## config.mk

```make
export PLATFORM = asap7
export DESIGN_NAME = lfsr_rng_gen
export DESIGN_NICKNAME = d
export VERILOG_FILES = /design/src/rtl/lfsr_rng_gen.sv
export SDC_FILE = /design/constraint.sdc
export NUM_CORES = 1
export LEC_CHECK = 0
export BUFFER_PORTS_ARGS = -buffer_cell BUFx2_ASAP7_75t_R
export CAP_MARGIN = 0
export CORE_AREA = 2.5 2.5 6.6 6.8
export CORNER = BC
export CTS_CLUSTER_DIAMETER = 5
export DETAILED_ROUTE_END_ITERATION = 6
export DIE_AREA = 0 0 9.1 9.3
export PLACE_DENSITY = 0.61
export SLEW_MARGIN = 25
export SYNTH_ARGS = -nofsm -noshare
export SYNTH_HDL_FRONTEND = slang
export SYNTH_SLANG_ARGS = --single-unit
```

## constraint.sdc

```tcl
# times in ps, capacitances in fF
create_clock -name clk -period 200 [get_ports clk]
set_clock_uncertainty 10 [all_clocks]
set_input_delay 20 -clock clk [delete_from_list [all_inputs] [get_ports clk]]
set_output_delay 20 -clock clk [all_outputs]
set_load 1 [all_outputs]
```

## src/rtl/lfsr_rng_gen.sv

```systemverilog
// Fibonacci LFSR word generator with valid/ready output, runtime seed load and STEP shifts per word.
// Optional period counter / wrap pulse outputs are built when LFSR_PERIOD_CNT_EN is defined.
module lfsr_rng_gen #(
  parameter int               WIDTH = 5,
  parameter logic [WIDTH-1:0] TAPS  = WIDTH'(5'b10100),
  parameter logic [WIDTH-1:0] SEED  = WIDTH'(5'b00001),
  parameter int               OUT_W = WIDTH,
  parameter int               STEP  = 1
) (
  input  logic             clk,
  input  logic             rst,
  input  logic             en,
  input  logic             seed_load,
  input  logic [WIDTH-1:0] seed_data,
  output logic [OUT_W-1:0] out_data,
  output logic             out_valid,
  input  logic             out_ready
`ifdef LFSR_PERIOD_CNT_EN
  ,
  output logic [WIDTH-1:0] period_cnt,
  output logic             wrap_pulse
`endif
);

  localparam logic [WIDTH-1:0] ONE    = WIDTH'(1);
  localparam logic [WIDTH-1:0] SEED_G = (SEED == '0) ? ONE : SEED;

  logic [WIDTH-1:0] state, adv, nxt, nxt_g, seed_g;
  logic             hs;

  // STEP single shifts unrolled into one combinational advance
  always_comb begin
    adv = state;
    for (int i = 0; i < STEP; i++)
      adv = {adv[WIDTH-2:0], ^(adv & TAPS)};
  end

  assign hs       = out_valid & out_ready;
  assign seed_g   = (seed_data == '0) ? ONE : seed_data;
  assign nxt      = hs ? adv : state;
  assign nxt_g    = (nxt == '0) ? ONE : nxt;
  assign out_data = state[OUT_W-1:0];

  always_ff @(posedge clk) begin
    if (rst) begin
      state     <= SEED_G;
      out_valid <= 1'b0;
    end else if (seed_load) begin
      state     <= seed_g;
      out_valid <= 1'b0;
    end else begin
      state     <= nxt_g;
      out_valid <= en;
    end
  end

`ifdef LFSR_PERIOD_CNT_EN
  logic [WIDTH-1:0] last_seed;

  // wrap is detected when an accepted word brings the state back to the last seed
  always_ff @(posedge clk) begin
    if (rst) begin
      period_cnt <= '0;
      wrap_pulse <= 1'b0;
      last_seed  <= SEED_G;
    end else if (seed_load) begin
      period_cnt <= '0;
      wrap_pulse <= 1'b0;
      last_seed  <= seed_g;
    end else begin
      wrap_pulse <= 1'b0;
      if (hs) begin
        if (nxt_g == last_seed) begin
          period_cnt <= '0;
          wrap_pulse <= 1'b1;
        end else begin
          period_cnt <= period_cnt + 1'b1;
        end
      end
    end
  end
`else
  // core only: no period tracking
`endif

endmodule

```

Word level (Yosys, flattened, before mapping):

Index checks and enable logic that the tools add are counted.
W data, S select, Z words.

* bits in registers: 6
* output and inout port bits: 6
* logic and storage cells: 11
* bits of input ports: 10

* multiplexer cells: 4
* reduce and logical (&&, ||, !) cells: 4
* bitwise gates (word level): 1

Operator list (number)
* $mux W5: 4
* $logic_not A5 Y1: 2
* $reduce_xor A5 Y1: 1
* $reduce_or A2 Y1: 1
* $and A1 B1 Y1: 1

Depth between registers and ports, before layout:

Gate-level depths: netlist (run 1).

* word-level depth: 5
* mapped depth: 4
* mapped depth without buffers: 4

Worst setup path before layout (run 1):

No wires, ideal clock.

* path kind: flip-flop to flip-flop
* from: register out_valid
* to: register state[1] (netlist: out_data[1])
* stages on the path, launching flop included: 5
* data required time: 174.9 ps
* data arrival time: 112.1 ps
* path slack: 62.9 ps
* buffers on the path: 0
* clock period less this slack: 137.1 ps
* path through: DFFHQNx1 -> INVx1 -> AO21x1 -> AND3x1 -> OA21x2

* longest elaborated chain between the ends: 5

Ends and longest elaborated chain
* from (decl): RTL line 16 `output logic out_valid,`
* from (signal assigned): RTL line 53 `out_valid <= en;`
* $and A1 B1 Y1 *: RTL line 38 `assign hs = out_valid & out_ready;`
* $mux W5 *: RTL line 40 `assign nxt = hs ? adv : state;`
* $logic_not A5 Y1: RTL line 41 `assign nxt_g = (nxt == '0) ? ONE : nxt;`
* $mux W5 *: RTL line 41
* $mux W5 *: RTL line 48 `end else if (seed_load) begin`
* to (signal assigned): RTL line 49 `state <= seed_g;`
* to (signal assigned): RTL line 52 `state <= nxt_g;`
* to (decl): RTL line 28 `logic [WIDTH-1:0] state, adv, nxt, nxt_g, seed_g;`

Every way passes the cells marked *; elsewhere a longest branch is shown, timed or not.
A chain may end at the register's enable or synchronous reset.

Final worst setup path (run 1):

* from: register out_valid
* to: output out_valid

No word-level cell between the ends.

==> metrics.txt, run 1 <==
status=completed; CTS tree=done; Syn Inst Count=45; sequential share of power=approximately 44%; Area contributors post-synth=DFFHQNx1, AO21x1, AND3x1, OA21x2, AND2x2; Die Width=9.10 um; Syn Nets=55; critical path class=reg -> out; residual DRC count=0; worst hold path class=in -> reg; DRT Pass-1 Iters=2; Setup TNS=0 ps; WL M2=44 um; clock network fraction of design power=31.4%; final setup violation count=0; slew at the pin closest to its max-slew limit=34.9 ps; M4 WL post-DR=20 um; first-pass GRT wire length=213 um; Port Buf Inserts=15; layout cell share with drive strength beyond 1=about half; IO Pins=16; Clock transition at path regs=10 ps; Critical Path AT=between 100 and 150 ps; Syn Std Cell Area=5.06 um2; Netlist cell types=15; clk root buf=BUFx2; most frequent cells in the layout=BUFx2, INVx1, AO21x1, DFFHQNx1, AND3x1; Yosys reg bits=6; clk sinks=6; RSZ-0062 raised after global routing=no; number of max-cap violations=0; data required time at the worst endpoint=170 ps; Synth Warn #=1; pwr dens=roughly 16000 mW/mm2; Comb power frac=24.6%; Placed Area=7.03 um2; Crit. End Element=output port; remaining global-route overflow=0; Internal=0.0848 mW; crit-path max FO=6; Rows=15; vias in the first global route=453; Peak VDD IR=between 0.002 and 0.0025 V; Initial Util=30.8%; pin count of the biggest net entering global routing=10; period utilization=73.9%; register area share after synthesis=34.6%; die area=roughly 85 um2; Clock Latency Late Sink=27 ps; relative slew slack=89.1%; Switching Fraction=26.9%; routed len/inst=1.41 um; M3 Routed Length=58 um; CORE AREA=16.4 um2; startpoint types=register; Starting DRT DRC Count=10; dominant cell type by area after synthesis=DFFHQNx1; design area=7.32 um2; min cycle time layout=around 150 ps; RePlAce Congestion=~0.47; Clock Path Buffers=2; cts repair resizes=0; Final Hold Viols=0; H-Tree Depth=1; Max Fclk=between 6 and 7 GHz; Leak=4.26 nW; Slew Limit Fails=0; Syn Area/Cell=0.112 um2; cts bufs inserted=3; dpl hpwl=115 um; Area Growth Syn to Fin=44.7%; GRT Util Overall=2.06%; most common cell after layout, fill and taps aside=BUFx2; via-per-instance ratio=4.88; Net Switching=just over 0.03 mW; Final #Nets=76; ant diodes=0; final wirelength=133 um; height of the chip=9.30 um; via count=approximately 460; top cell type's share of synthesized area=34.6%; Antenna Nets Post-Route=0
==> final timing paths <==
kind	from	to	slack (ps)	cells past startpoint
max	out_valid	out_valid	52	2
min	rst	out_data[0]	4	2
max reg2reg	out_valid	out_data[3]	59	4
min reg2reg	out_data[3]	out_data[3]	68	4
==> state kept, by name (all words and copies together) (netlist names) <==
signal / cells
out_data: 5
out_valid: 1
==> cell families (layout without fill, tap and decap cells) <==
kind of cell / count (synthesis) / count (layout) / share of synthesized area, %
xor gates and xnor gates: 1 / 1 / 3.17
buffers and inverters: 9 / 28 / 8.93
and+or+nand+nor: 18 / 18 / 32.6
DFF: 6 / 6 / 34.6
AOI/OAI and AO/OA: 11 / 11 / 20.7
==> critical path, cell delays in order, from the launching register on <==
cell      delay (ps)
DFFHQNx1          47
INVx1             24
BUFx2             19
==> power groups by stage <==
stage / sequential [mW] / clock [mW] / combinational [mW]
after floorplan: 0.0517 / 0 / 0.0179
after global placement: 0.0521 / 0 / 0.0284
after detailed placement: 0.0521 / 0 / 0.0281
after CTS: 0.0510 / 0.0363 / 0.0287
after global routing: 0.0511 / 0.0392 / 0.0297
final: 0.0510 / 0.0364 / 0.0285
==> metal layers <==
metal	GRT usage, %	share of wire, %
M4	2.38	15
M6	0	0
M5	0.813	6.8
M3	3.61	44
M7	0	0
M2	3.49	33
==> what timing repair did <==
action                    in CTS  in global routing
setup buffers                  0                  0
hold endpoints to repair       1                  0
hold buffers                   1                  0
==> per-stage QoR <==
step	setup slack (ps)	cells	total power, mW	util (%)	hold slack, ps
after global placement	55.7	90	0.0806	42.8	23.7
final	52.3	94	0.116	44.6	4.49
after global routing	48.7	94	0.120	44.6	3.58
after CTS	53.2	94	0.116	44.6	4.45
after detailed placement	57.9	90	0.0803	42.8	23.0
after floorplan	62.9	45	0.0697	-	10.5
==> cells in the mapped netlist, drive strengths merged <==
cell type and instances:
AND4 1, AND2 4, INV 9, OR3 4, OA211 1, DFFHQN 6, NOR2 1, XOR2 1
OR4 2, AND5 1, OA21 4, AO21 6, AND3 5
==> layout make-up <==
cell class	count	area (um2)
Tap cell	30	0.875
Inverter	9	0.452
Fill cell	101	9.08
Timing Repair Buffer	16	1.17
Multi-Input combinational cell	30	2.86
Sequential cell	6	1.75
Clock buffer	3	0.219
No activity file was read; power rests on OpenSTA's default activity.
==> run 2: changes to the inputs <==
- PLACE_DENSITY: 0.61 -> 0.63
- clock period: 200 -> 124 ps (I/O delays scaled with it)
==> run 2 against run 1 <==
Net effect:
- the run now ends with setup timing unresolved
- clock power up 56%
- worst hold slack worse by 2.1 ps
- design area up 9.4%
- global-route usage up 0.074 points
- sequential share of layout area is 2.0 points lower
- core utilization is 4.2 points higher
- count of clock-buffer cells in the layout is the same
- sequential power up 61%
- cell count grew 7.4%
- critical path type is now reg -> reg
- largest cell class unchanged
- largest power group unchanged
- highest routed layer unchanged
==> metrics.txt, run 2 (synthesis results as in run 1) <==
Antenna Nets Post-Route=0; Reg2Reg Depth=4; hold path start=rst; Inst Count DP=95; via count=roughly 490; cts bufs inserted=3; WHS=2.44 ps; Critical Path AT=about 140 ps; WL M2=45 um; die area=84.6 um2; failing checks=setup timing; setup ws final=-5.81 ps; final setup violation count=6; hold path depth=3; most common cell after layout, fill and taps aside=BUFx2; period utilization=105%; most frequent cells in the layout=BUFx2, INVx1, AO21x1, DFFHQNx1, BUFx3; H-Tree Depth=1; Util after Layout=48.8%; M4 WL post-DR=between 20 and 25 um; hold path endpoint=out_valid; worst hold path class=in -> reg; GRT Util Overall=2.14%; remaining global-route overflow=0; Area Growth Syn to Fin=58.2%; final wirelength=138 um; Port Buf Inserts=15; pwr dens=24100 mW/mm2; Slew Limit Fails=0; layout cell share with drive strength beyond 1=54.9%; Rows=15; min cycle time layout=130 ps; RSZ-0062 raised after global routing=yes; Leak=4.91 nW; Crit. End Element=register; Final Hold Viols=0; Max Fclk=roughly 7.7 GHz; CTS tree=done; Final #Nets=a little over 80; Clock transition at path regs=9 ps; clk root buf=BUFx2; IO Pins=16; routed len/inst=between 1 and 1.5 um; number of max-cap violations=0; Peak VDD IR=0.00437 V; RePlAce Congestion=a little under 0.5; DP Worst Slack=-8.41 ps; status=finished with violations; crit-path max FO=6; worst r2r src=out_valid; ant diodes=0; dpl hpwl=120 um; CORE AREA=16.4 um2; vias in the first global route=492; Initial Util=30.8%; final std cells w/o fill=101; relative slew slack=around nine tenths; startpoint types=register; height of the chip=roughly 9.3 um; R2R setup slack=-6 ps; residual DRC count=0; Clock Latency Late Sink=between 20 and 30 ps; slew at the pin closest to its max-slew limit=33.0 ps; DRT Pass-1 Iters=2; first-pass GRT wire length=between 200 and 250 um; Die Width=9.10 um; critical path class=reg -> reg; pin count of the biggest net entering global routing=7; via-per-instance ratio=4.80; Starting DRT DRC Count=29; reg2reg end=out_data[1]; max reg flops=5; M3 Routed Length=57 um; data required time at the worst endpoint=131 ps; Pwr Total=0.193 mW; clk sinks=6; Clock Path Buffers=2
## run 2: through the flow
step	setup TNS, ps	area (um2)
floorplan	-35.4	5.07
global placement	-40.9	7.54
detailed placement	-38.8	7.54
CTS	-20.3	7.99
global route	-40.0	8.00
finish	-25.7	8.00
## run 2: where the power goes
| group | internal (mW) | switching (mW) | total (mW) |
|---|---|---|---|
| clock | 0.0320 | 0.0246 | 0.0567 |
| combinational | 0.0326 | 0.0215 | 0.0541 |
| sequential | 0.0785 | 0.00366 | 0.0822 |
## run 2: cell type report
class / count / area (um2)
Clock buffer: 3 / 0.219
Multi-Input combinational cell: 30 / 2.86
Sequential cell: 6 / 1.75
Timing Repair Buffer: 23 / 1.84
Inverter: 9 / 0.467
Tap cell: 30 / 0.875
Fill cell: 101 / 8.40
## run 2: per-layer routing
metal / GRT usage, % / up-vias / part of all wire, %
M1: - / 208 / -
M2: 3.57 / 236 / 33
M3: 3.65 / 29 / 41
M4: 2.43 / 12 / 17
M5: 1.05 / 0 / 8.0
M6: 0 / 0 / 0
M7: 0 / - / 0
## run 2: how the worst max path moves through the flow
stage / start / to / cells after the start
finish: out_valid / out_data[1] / 4
global route: out_valid / out_data[1] / 4
CTS: out_valid / out_data[1] / 4
detailed placement: out_valid / out_data[3] / 4
global placement: out_valid / out_data[1] / 4
floorplan: out_valid / out_data[1] / 4
## run 2: worst max-delay path, cell delays in order, from the launching register on
cell and delay (ps):
DFFHQNx1 46, INVx2 16, AO21x1 15, AND3x1 18, OA21x2 16
## run 2: what timing repair did
item                                    CTS  global route
hold endpoints to repair                  2             0
resized for setup                         1             1
pin swaps                                 2             4
endpoints found under the setup margin    7             8
setup buffers                             0             0
hold buffers                              3             0
==> run 3: changes to the inputs <==
- SKIP_CTS_REPAIR_TIMING: unset -> 1
- SLEW_MARGIN: 25 -> 20
==> run 3 against run 2 <==
Net effect:
- non-clock buffer count is the same
- worst setup slack gained 0.27 ps
- worst hold slack gained 2.6 ps
- sequential power is essentially flat
- the flow still finishes with violations (setup timing)
- routed wire length shrank 0.72%
- maximum frequency grew 0.21%
- critical endpoint unchanged
- combinational power is essentially flat
- via count shrank 0.21%
- highest routed layer unchanged
==> metrics.txt, run 3 (synthesis results as in run 1) <==
status=finished with violations; failing checks=setup timing; Rows=15; Port Buf Inserts=15; IO Pins=16; clk root buf=BUFx2; worst hold path class=in -> reg; Final #Nets=83; Clock Latency Late Sink=26 ps; number of max-cap violations=0; Slowest cell on crit path=DFFHQNx1; die area=84.6 um2; via-per-instance ratio=4.79; most common cell after layout, fill and taps aside=BUFx2; final setup violation count=6; pin count of the biggest net entering global routing=7; most frequent cells in the layout=BUFx2, INVx1, AO21x1, DFFHQNx1, BUFx3; remaining global-route overflow=0; residual DRC count=0; first-pass GRT wire length=between 200 and 250 um; height of the chip=9.30 um; R2R setup slack=-6 ps; hold path endpoint=out_data[1]; design area=8.00 um2; Die Width=9.10 um; relative slew slack=89.8%; Slew Limit Fails=0; Final Hold Viols=0; Largest delay share family, worst path=flip-flops; H-Tree Depth=1; Crit. End Element=register; Peak VDD IR=0.00437 V; RePlAce Congestion=0.484; max reg flops=5; worst path bufs/invs=1; vias in the first global route=about 460; CTS tree=done; GRT Util Overall=2.07%; Leak=4.91 nW; clk sinks=6; pwr dens=24100 mW/mm2; Clock Path Buffers=2; crit-path max FO=6; Reg2Reg Depth=4; dpl hpwl=120 um; hold path depth=3; data required time at the worst endpoint=131 ps; routed len/inst=between 1 and 1.5 um; hold path start=seed_data[1]; setup ws final=-5.54 ps; Critical Path AT=137 ps; Placed Area=around 7.5 um2; Antenna Nets Post-Route=0; Area Growth Syn to Fin=58.2%; Clock transition at path regs=9 ps; layout cell share with drive strength beyond 1=between 50% and 60%; worst r2r src=out_valid; startpoint types=register; ant diodes=0; CORE AREA=16.4 um2; Setup TNS=-23.9 ps; period utilization=104%; cts bufs inserted=3; final wirelength=137 um; Starting DRT DRC Count=12; reg2reg end=out_data[1]; critical path class=reg -> reg; Max Fclk=roughly 7.7 GHz; RSZ-0062 raised after global routing=yes; CP Cell Sequence=INVx2, AO21x1, AND3x1, OA21x2; Max stage delay on crit path=around 46 ps; Initial Util=30.8%; min cycle time layout=130 ps; via count=slightly below 500; DRT Pass-1 Iters=3; slew at the pin closest to its max-slew limit=around 33 ps
-- run 3: cell counts in the layout (fill, tap and decap cells not counted) --
Identical to the previous run, type by type.
-- run 3: worst reg2reg max path, stage delays in order (launching register included) --
cell      delay, ps
DFFHQNx1         46
INVx2            16
AO21x1           15
AND3x1           18
OA21x2           16
-- run 3: metal layers --
metal,vias up,wire [um],track usage (%)
M1,208,-,-
M2,239,45,3.65
M3,27,56,3.43
M4,10,24,2.23
M5,0,11,1.05
M6,0,0,0
M7,-,0,0
-- run 3: layout make-up --
| cell class | count | area (um2) |
|---|---|---|
| fill | 102 | 8.40 |
| multi-input combinational | 30 | 2.86 |
| timing repair buffer | 23 | 1.84 |
| sequential | 6 | 1.75 |
| tap | 30 | 0.875 |
| inverter | 9 | 0.467 |
| clock buffer | 3 | 0.219 |
-- run 3: how the worst max path moves through the flow --
stage	start	endpoint	slack (ps)	cells past startpoint
after floorplan	out_valid	out_data[1]	-8	4
after global placement	out_valid	out_data[1]	-10	4
after detailed placement	out_valid	out_data[3]	-8	4
after CTS	out_valid	out_data[1]	-5	4
after global routing	out_valid	out_data[1]	-8	4
final	out_valid	out_data[1]	-6	4
-- run 3: power breakdown --
part	switching (mW)	total (mW)	internal, mW
logic	0.0214	0.0541	0.0326
registers	0.00365	0.0822	0.0785
clock network	0.0246	0.0567	0.0320
total	0.0497	0.193	0.143
-- run 3: metrics by stage --
stage	power (mW)	hold WS (ps)	worst slack, ps	instances	utilization [%]
2_1_floorplan	0.112	2.94	-7.79	45	-
3_3_place_gp	0.136	15.2	-10.1	95	46.0
3_5_place_dp	0.136	15.3	-8.41	95	46.0
4_1_cts	0.191	-13.1	-4.63	98	47.3
5_1_grt	0.199	4.41	-7.73	101	48.8
6_report	0.193	5.00	-5.54	101	48.8
